**src/rtl/rect_tool_ctrl.sv**
```systemverilog
// Purpose : rectangle-fill tool controller; debounces the mark button, captures two
//           cursor corners (live preview of corner 2) and asserts the fill code for one frame.
// Latency : state_rect and corners are registered (1 cycle after the deciding input);
//           a button edge reaches the FSM 2 sync + DEBOUNCE_CYCLES + 1 cycles later.
// Backpressure: none; inputs are sampled every cycle, and a press arriving in COMMIT is dropped.
// Ports   : clk, reset (async active-low); tool_en, btn_mark (raw), cancel, frame_tick,
//           cursor_x/y in; recg_{x,y}_pt{1,2} corners, state_rect (01 fill / 10 none),
//           rect_busy out.
// Option  : define RECT_SQUARE_EN to constrain every corner-2 load to a square around corner 1.
module rect_tool_ctrl #(
    parameter int DEBOUNCE_CYCLES = 250000,
    parameter int H_MAX           = 639,
    parameter int V_MAX           = 479
) (
    input  logic       clk,
    input  logic       reset,
    input  logic       tool_en,
    input  logic       btn_mark,
    input  logic       cancel,
    input  logic       frame_tick,
    input  logic [9:0] cursor_x,
    input  logic [9:0] cursor_y,
    output logic [9:0] recg_x_pt1,
    output logic [9:0] recg_y_pt1,
    output logic [9:0] recg_x_pt2,
    output logic [9:0] recg_y_pt2,
    output logic [1:0] state_rect,
    output logic       rect_busy
);

    localparam int CNT_W = $clog2(DEBOUNCE_CYCLES + 1);
    localparam logic [CNT_W-1:0] CNT_LAST = CNT_W'(DEBOUNCE_CYCLES - 1);

    typedef enum logic [1:0] {
        IDLE       = 2'd0,
        ANCHORED   = 2'd1,
        WAIT_FRAME = 2'd2,
        COMMIT     = 2'd3
    } state_t;

    state_t           state, state_nxt;
    logic             sync1, sync2, stable, stable_d, press;
    logic [CNT_W-1:0] db_cnt;
    logic             ld_pt1, ld_pt2;
    logic [9:0]       cur_x_clamp, cur_y_clamp;
    logic [9:0]       pt2_x_nxt, pt2_y_nxt;

    // Button conditioning: two-flop synchroniser, then the stable level only follows
    // the synced level after it has differed for DEBOUNCE_CYCLES consecutive cycles.
    always_ff @(posedge clk or negedge reset) begin
        if (!reset) begin
            sync1    <= 1'b0;
            sync2    <= 1'b0;
            stable   <= 1'b0;
            stable_d <= 1'b0;
            db_cnt   <= '0;
        end else begin
            sync1    <= btn_mark;
            sync2    <= sync1;
            stable_d <= stable;
            if (sync2 == stable) begin
                db_cnt <= '0;
            end else if (db_cnt == CNT_LAST) begin
                stable <= sync2;
                db_cnt <= '0;
            end else begin
                db_cnt <= db_cnt + CNT_W'(1);
            end
        end
    end

    assign press = stable & ~stable_d;

    assign cur_x_clamp = (cursor_x > 10'(H_MAX)) ? 10'(H_MAX) : cursor_x;
    assign cur_y_clamp = (cursor_y > 10'(V_MAX)) ? 10'(V_MAX) : cursor_y;

`ifdef RECT_SQUARE_EN
    // Square mode: step the same distance m = min(|dx|,|dy|) along both axes from
    // corner 1, in the direction of the cursor, then clamp back into the screen.
    logic signed [10:0] dx, dy;
    logic        [10:0] adx, ady, m;
    logic signed [11:0] sx, sy;

    always_comb begin
        dx = $signed({1'b0, cursor_x}) - $signed({1'b0, recg_x_pt1});
        dy = $signed({1'b0, cursor_y}) - $signed({1'b0, recg_y_pt1});
        adx = dx[10] ? 11'(-dx) : 11'(dx);
        ady = dy[10] ? 11'(-dy) : 11'(dy);
        m   = (adx < ady) ? adx : ady;
        sx  = dx[10] ? $signed({2'b00, recg_x_pt1}) - $signed({1'b0, m})
                     : $signed({2'b00, recg_x_pt1}) + $signed({1'b0, m});
        sy  = dy[10] ? $signed({2'b00, recg_y_pt1}) - $signed({1'b0, m})
                     : $signed({2'b00, recg_y_pt1}) + $signed({1'b0, m});
        pt2_x_nxt = sx[9:0];
        if (sx < 0)
            pt2_x_nxt = 10'd0;
        else if (sx > $signed(12'(H_MAX)))
            pt2_x_nxt = 10'(H_MAX);
        pt2_y_nxt = sy[9:0];
        if (sy < 0)
            pt2_y_nxt = 10'd0;
        else if (sy > $signed(12'(V_MAX)))
            pt2_y_nxt = 10'(V_MAX);
    end
`else
    assign pt2_x_nxt = cur_x_clamp;
    assign pt2_y_nxt = cur_y_clamp;
`endif

    always_ff @(posedge clk or negedge reset) begin
        if (!reset)
            state <= IDLE;
        else
            state <= state_nxt;
    end

    // cancel / tool deselect outrank press in ANCHORED; press outranks a same-cycle
    // frame_tick there. A tick coincident with entering WAIT_FRAME is consumed in
    // ANCHORED, so COMMIT always starts on the following tick.
    always_comb begin
        state_nxt = state;
        ld_pt1    = 1'b0;
        ld_pt2    = 1'b0;
        case (state)
            IDLE: begin
                if (press && tool_en) begin
                    state_nxt = ANCHORED;
                    ld_pt1    = 1'b1;
                end
            end
            ANCHORED: begin
                if (cancel || !tool_en) begin
                    state_nxt = IDLE;
                end else if (press) begin
                    state_nxt = WAIT_FRAME;
                    ld_pt2    = 1'b1;
                end else if (frame_tick) begin
                    ld_pt2    = 1'b1;
                end
            end
            WAIT_FRAME: begin
                if (cancel || !tool_en)
                    state_nxt = IDLE;
                else if (frame_tick)
                    state_nxt = COMMIT;
            end
            COMMIT: begin
                if (frame_tick)
                    state_nxt = IDLE;
            end
            default: state_nxt = IDLE;
        endcase
    end

    // Corner 1 anchors both corners to the clamped cursor; corner 2 then follows
    // the (optionally squared) target on each load.
    always_ff @(posedge clk or negedge reset) begin
        if (!reset) begin
            recg_x_pt1 <= '0;
            recg_y_pt1 <= '0;
            recg_x_pt2 <= '0;
            recg_y_pt2 <= '0;
            state_rect <= 2'b10;
        end else begin
            if (ld_pt1) begin
                recg_x_pt1 <= cur_x_clamp;
                recg_y_pt1 <= cur_y_clamp;
                recg_x_pt2 <= cur_x_clamp;
                recg_y_pt2 <= cur_y_clamp;
            end else if (ld_pt2) begin
                recg_x_pt2 <= pt2_x_nxt;
                recg_y_pt2 <= pt2_y_nxt;
            end
            // Registered off the next state so the fill code lines up with the
            // cycle after the frame tick, i.e. pixel (0,0) of the filled frame.
            state_rect <= (state_nxt == COMMIT) ? 2'b01 : 2'b10;
        end
    end

    assign rect_busy = (state != IDLE);

endmodule

```
**config.mk**
```make
export PLATFORM = asap7
export DESIGN_NAME = rect_tool_ctrl
export DESIGN_NICKNAME = d
export VERILOG_FILES = /design/src/rtl/rect_tool_ctrl.sv
export SDC_FILE = /design/constraint.sdc
export NUM_CORES = 1
export LEC_CHECK = 0
export ABC_AREA = 1
export BUFFER_PORTS_ARGS = -buffer_cell BUFx2_ASAP7_75t_R
export CAP_MARGIN = 5
export CORE_MARGIN = 2
export CORE_UTILIZATION = 28
export CORNER = BC
export CTS_CLUSTER_DIAMETER = 25
export DETAILED_ROUTE_END_ITERATION = 7
export REMOVE_ABC_BUFFERS = 1
export SYNTH_ARGS = -nofsm -noshare
export SYNTH_HDL_FRONTEND = slang
export SYNTH_SLANG_ARGS = --single-unit
```
**constraint.sdc**
```tcl
# times in ps, capacitances in fF
create_clock -name clk -period 510 [get_ports clk]
set_clock_uncertainty 5 [all_clocks]
set_input_delay 127.5 -clock clk [delete_from_list [all_inputs] [get_ports clk]]
set_output_delay 127.5 -clock clk [all_outputs]
set_load 0.5 [all_outputs]
```
==> results of run 1 <==
-- stage by stage --
stage                     power, uW  util, %  setup WS (ps)  hold slack (ps)
after floorplan                 198        -            179             25.8
after global routing            392     35.1            222             28.9
after global placement          227     34.1            185             27.7
after detailed placement        227     34.1            182             28.0
final                           376     35.1            220             27.4
after CTS                       381     35.1            230             28.1
-- final cells by class --
class,count,area [um2]
Fill cell,874,114
Timing Repair Buffer,69,5.07
Tap cell,98,2.86
Sequential cell,64,24.3
Clock inverter,1,0.0875
Tie cell,66,2.89
Clock buffer,15,1.78
Inverter,80,3.54
Multi-Input combinational cell,215,21.5
-- synthesized netlist by cell type, drive strengths merged --
library cell / number / area, um2
INV: 80 / 3.54
OAI21: 14 / 1.63
OR4: 2 / 0.204
AO21: 26 / 2.27
AND3: 23 / 2.01
NAND2: 50 / 4.61
NOR2: 32 / 2.92
NOR3: 3 / 0.481
TIEHI: 1 / 0.0437
BUF: 13 / 1.08
AND2: 21 / 1.90
XOR2: 4 / 0.656
NAND3: 10 / 1.60
AOI21: 20 / 2.33
OA21: 1 / 0.102
AND4: 1 / 0.102
TIELO: 1 / 0.0437
DFFASRHQN: 64 / 24.3
OR2: 8 / 0.700
-- power breakdown --
group	internal [uW]	switching (uW)
combinational	31.6	40.0
sequential	144	7.12
clock	85.6	67.4
-- logic make-up after synthesis --
logic type / Yosys count / synth area share [%]
AO/OA/AOI/OAI: 61 / 12.6
XOR/XNOR: 4 / 1.30
buffers and inverters: 93 / 9.15
AND/OR/NAND/NOR: 150 / 28.8
other: 2 / 0.173
flip-flops: 64 / 48.1
-- state kept, by name (all words and copies together), names as in the netlist --
| name | cells |
|---|---|
| db_cnt | 18 |
| recg_x_pt1 | 10 |
| recg_x_pt2 | 10 |
| recg_y_pt1 | 9 |
| recg_y_pt2 | 9 |
| stable | 1 |
| stable_d | 1 |
| state | 2 |
| state_rect | 2 |
| sync1 | 1 |
| sync2 | 1 |
-- worst max-delay path, delay by kind of cell --
| family | cells | cell delay [ps] |
|---|---|---|
| buffers and inverters | 3 | 70 |
| and+or+nand+nor | 3 | 84 |
| AOI/OAI and AO/OA | 1 | 11 |
-- path summary, 6_finish.rpt --
check                                    from                         to  cells past startpoint
setup / recovery                      tool_en  recg_y_pt1[4]$_DFFE_PN0P_                      7
hold / removal                sync1$_DFF_PN0_            sync2$_DFF_PN0_                      1
setup reg to reg           state[1]$_DFF_PN0_  recg_y_pt1[4]$_DFFE_PN0P_                      6
hold reg to reg               sync1$_DFF_PN0_            sync2$_DFF_PN0_                      1
max in group asynchronous               reset  recg_x_pt1[2]$_DFFE_PN0P_                      2
min in group asynchronous               reset            sync2$_DFF_PN0_                      1
-- routing by layer --
| metal | GRT usage (%) | vias up | wire length, um |
|---|---|---|---|
| M1 | - | 1327 | - |
| M2 | 8.53 | 1830 | 379 |
| M3 | 8.43 | 169 | 490 |
| M4 | 2.52 | 51 | 111 |
| M5 | 1.38 | 0 | 44 |
| M6 | 0 | 0 | 0 |
| M7 | 0 | - | 0 |
==> results by group, run 1 <==
Critical path
  • Crit end category: flip-flop
  • Worst Path Max Fanout: 31
  • Worst-path cell chain: BUFx2, INVx1, NOR2x2, NAND2x2, BUFx3, AND2x2, AO21x1
  • Worst path slowest cell: NAND2x2
  • CP Class: in -> reg
  • Worst EP required: roughly 540 ps
  • Slowest stage delay, CP: 47 ps
  • R2R Setup Slk: roughly 250 ps
  • CP arrival: around 320 ps
  • Crit path launch type: input pin

Clocking
  • CTS tree: built
  • Worst skew pair latency: 46 ps
  • CTS Root Cell: BUFx4
  • CTS Hold Bufs: 0
  • CTS buffer count: 9
  • Post-CTS Setup Bufs: 0
  • Clock tree buffer depth: 2
  • Resized Gates After CTS: 0
  • CTS sink cnt: 64
  • Clk slew on worst S/H paths: 16 ps
  • Max H-tree Level: 3

Global route
  • Total track usage: under 10%
  • Vias in the first global route: ~3300
  • Total grt overflow: 0
  • First-pass GRT wire length: 1660 um
  • Largest net degree at the start of global routing: 37

Placement
  • Placed Area: 60.1 um2
  • IO buf count: 66
  • Routability Congestion: 0.534
  • Half-perimeter wire length after placement: around 790 um
  • Placed Cells: just under 600

Worst hold path
  • Hold Path Class: reg -> reg

Cells and area
  • Fraction of layout cells with a size suffix above 1: 24.7%
  • Fin area: between 60 and 70 um2
  • Most frequent cells in the layout: INVx1 (78), BUFx2 (69), DFFASRHQNx1 (64), TIEHIx1 (64), NAND2x1 (46)
  • Final net count: about 530
  • Final Non-Filler Cells: 608
  • Most common cell after layout, fill and taps aside: INVx1
  • # diodes: 0
  • P&R area growth vs syn: 22.8%

Timing
  • Slew HR: a little over three fifths
  • TNS Setup: 0 ps
  • Final setup vio count: 0
  • Max frequency: approximately 3500 MHz
  • RSZ-0062 raised after global routing: no
  • Slew @ Worst Pin: ~120 ps
  • Count of final hold-check violations: 0
  • Post-route minimum period: between 200 and 300 ps
  • Period utilisation layout: between 50% and 60%
  • Max-slew violations: 0

Logic synthesis
  • Syn. warnings: 1
  • Mapped Cells: 374
  • Synth cell types: 27
  • Flops & latches, synth: 64
  • Cell area after synthesis: just over 50 um2
  • Seq/Total Area, Yosys: between 40% and 50%
  • Mean Syn Cell Area: approximately 0.14 um2

Route
  • Residual DRC: 0
  • Detailed-route via count: roughly 3400
  • Drt wl/cell: around 1.7 um
  • Vias/cell: 5.55
  • DRT iter0 DRCs: between 60 and 70
  • Final ANT Viol Nets: 0
  • TritonRoute pass-1 iters: 3
  • Drt total wl: roughly 1000 um

Floorplanning
  • Row count: between 40 and 50
  • Core area: roughly 180 um2
  • I/O pin count: 69
  • Die Height: 17.4 um
  • Die X: around 17 um
  • Starting density of the core: roughly 29%
  • Die ar.: ~300 um2

Run
  • MaxCap Viol Count: 0

Power and ir drop
  • VDD IR max: around 1500 uV
  • Leakage: 0.0303 uW
  • Pwr/cell area: 6060 mW/mm2

Outcome
  • Status: finished clean
Power figures use the tool's default switching activity.
==> run 2, diff against run 1 <==
==> constraint.sdc (replaced) <==
# times in ps, capacitances in fF
create_clock -name clk -period 300 [get_ports clk]
set_clock_uncertainty 5 [all_clocks]
set_input_delay 75 -clock clk [delete_from_list [all_inputs] [get_ports clk]]
set_output_delay 75 -clock clk [all_outputs]
set_load 0.5 [all_outputs]
==> results by group, run 2 (synthesized netlist as in run 1, its figures left out) <==
Route
  • Drt wl/cell: 1.73 um (+2.4%)
  • Final ANT Viol Nets: 0 (unchanged)
  • Vias/cell: 5.69 (+2.4%)
  • Drt total wl: 1050 um (+2.7%)
  • Detailed-route via count: 3469 (+2.7%)
  • Wl on M2: 400 um (+5.5%)
  • M3 Wirelength: 507 um (+3.5%)
  • DRT iter0 DRCs: 62 (-7.5%)
  • M4 wire len: 103 um (-7.2%)
  • Residual DRC: 0 (unchanged)
  • TritonRoute pass-1 iters: 2 (-1)

Worst hold path
  • Hold path depth: 1 (unchanged)
  • Hold Path Class: in -> reg

Placement
  • Half-perimeter wire length after placement: 807 um (+2.0%)
  • Setup Slack @ Placement: 66.2 ps (-116 ps)
  • Placed Area: 60.5 um2 (+0.58%)
  • Placed Cells: 594 (+0.34%)
  • IO buf count: 66 (unchanged)
  • Routability Congestion: 0.529 (-0.79%)

Timing
  • Max frequency: between 4000 and 5000 MHz
  • Slew @ Worst Pin: 104 ps (-15.8 ps)
  • RSZ-0062 raised after global routing: no
  • TNS Setup: 0 ps (unchanged)
  • Period utilisation layout: about 73%
  • Count of final hold-check violations: 0 (unchanged)
  • Setup ws final: 82.5 ps (-138 ps)
  • Post-route minimum period: 218 ps
  • Slew HR: 67.6% (+5.0 points)
  • Final setup vio count: 0 (unchanged)
  • Worst hold slack: 21.3 ps (-6.07 ps)
  • Max-slew violations: 0 (unchanged)

Floorplanning
  • Row count: 49 (unchanged)
  • Die ar.: 304 um2 (unchanged)
  • Core area: 176 um2 (unchanged)
  • Die X: 17.4 um (unchanged)
  • I/O pin count: 69 (unchanged)
  • Starting density of the core: 28.6% (unchanged)
  • Die Height: 17.4 um (unchanged)

Cells and area
  • Final Non-Filler Cells: 610 (+0.33%)
  • Most frequent cells in the layout: INVx1 (78), BUFx2 (68), DFFASRHQNx1 (64), TIEHIx1 (64), NAND2x1 (46)
  • Top flop regs: db_cnt: 18 flops, recg_x_pt1: 10 flops, recg_x_pt2: 10 flops
  • Top reg by flops: db_cnt
  • Most common cell after layout, fill and taps aside: INVx1
  • # fillers: 887 (+1.5%)
  • Fraction of layout cells with a size suffix above 1: 25.0% (+0.29 points)
  • P&R area growth vs syn: 23.0%
  • Fin area: 62.1 um2 (+0.19%)
  • # diodes: 0 (unchanged)
  • Max reg flops: 18 (unchanged)
  • Final net count: 533 (+0.38%)

Critical path
  • Crit end category: primary output
  • Worst reg2reg path depth: 6 (unchanged)
  • Worst Path Max Fanout: 4 (-87%)
  • CP arrival: 138 ps (-179 ps)
  • Crit path launch type: flip-flop
  • Worst EP required: 220 ps (-317 ps)
  • CP Class: reg -> out

Clocking
  • CTS Hold Bufs: 0 (unchanged)
  • CTS tree: built
  • CTS Root Cell: BUFx4
  • CTS sink cnt: 64 (unchanged)
  • Clock tree buffer depth: 2 (unchanged)
  • CTS buffer count: 9 (unchanged)
  • Max H-tree Level: 3 (unchanged)
  • Worst skew pair latency: 48 ps (+2 ps)
  • Post-CTS Setup Bufs: 0 (unchanged)
  • Resized Gates After CTS: 0 (unchanged)
  • Clk slew on worst S/H paths: 16 ps (about the same)

Outcome
  • Status: finished clean

Power and ir drop
  • VDD IR max: 2220 uV (+45%)
  • Pwr/cell area: 9890 mW/mm2 (+63%)
  • Leakage: 0.0307 uW (+1.4%)

Global route
  • GR Layer Usage M4: 2.67% (+0.15 points)
  • M3 usage: 8.70% (+0.27 points)
  • Total track usage: 4.43% (+0.17 points)
  • Total grt overflow: 0 (unchanged)
  • Largest net degree at the start of global routing: 36 (-2.7%)
  • First-pass GRT wire length: 1710 um (+3.1%)
  • Busiest grt layer: M2
  • Vias in the first global route: 3338 (+0.85%)
  • M2 Use GR: 8.91% (+0.37 points)

Run
  • MaxCap Viol Count: 0 (unchanged)
-- run 2: changes by cell type in the layout (fill, tap and decap cells not counted), sizes merged --
cell  previous run  this run
INV             81        84
BUF             84        83
-- run 2: layer usage --
| metal | up-vias | part of all wire [%] |
|---|---|---|
| M5 | 0 | 4.0 |
| M2 | 1922 | 38 |
| M6 | 0 | 0 |
| M1 | 1331 | - |
| M4 | 51 | 9.8 |
| M7 | - | 0 |
| M3 | 165 | 48 |
-- run 2: area by class of cell --
class | count | area, um2 | share of cell area [%]
Tie cell | 66 | 2.89 | 4.65
Sequential cell | 64 | 24.3 | 39.1
Multi-Input combinational cell | 215 | 21.5 | 34.6
Clock inverter | 4 | 0.335 | 0.540
Tap cell | 98 | 2.86 | 4.60
Inverter | 80 | 3.54 | 5.70
Clock buffer | 12 | 1.30 | 2.09
Timing Repair Buffer | 71 | 5.42 | 8.73
-- run 2: stage by stage --
stage                     util [%]  power (uW)
after floorplan                  -         336
after global placement        34.3         387
after detailed placement      34.3         388
after CTS                     35.2         622
after global routing          35.2         641
final                         35.2         614
-- run 2: report_power, final --
group	switching [uW]	internal (uW)
Clock	124	110
Combinational	68.6	54.1
Sequential	12.0	245
-- run 2: critical path, stage by stage, from the launching register on --
cell and delay [ps]:
DFFASRHQNx1 55, NAND2x2 19, BUFx2 16
-- run 2: final timing paths --
check | startpoint | endpoint | slack [ps]
setup / recovery | state[1]$_DFF_PN0_ | rect_busy | 82
hold / removal | btn_mark | sync1$_DFF_PN0_ | 21
setup reg to reg | state[1]$_DFF_PN0_ | recg_x_pt1[0]$_DFFE_PN0P_ | 89
hold reg to reg | sync1$_DFF_PN0_ | sync2$_DFF_PN0_ | 26
max in group asynchronous | reset | recg_x_pt2[6]$_DFFE_PN0P_ | 181
min in group asynchronous | reset | recg_y_pt1[7]$_DFFE_PN0P_ | 41
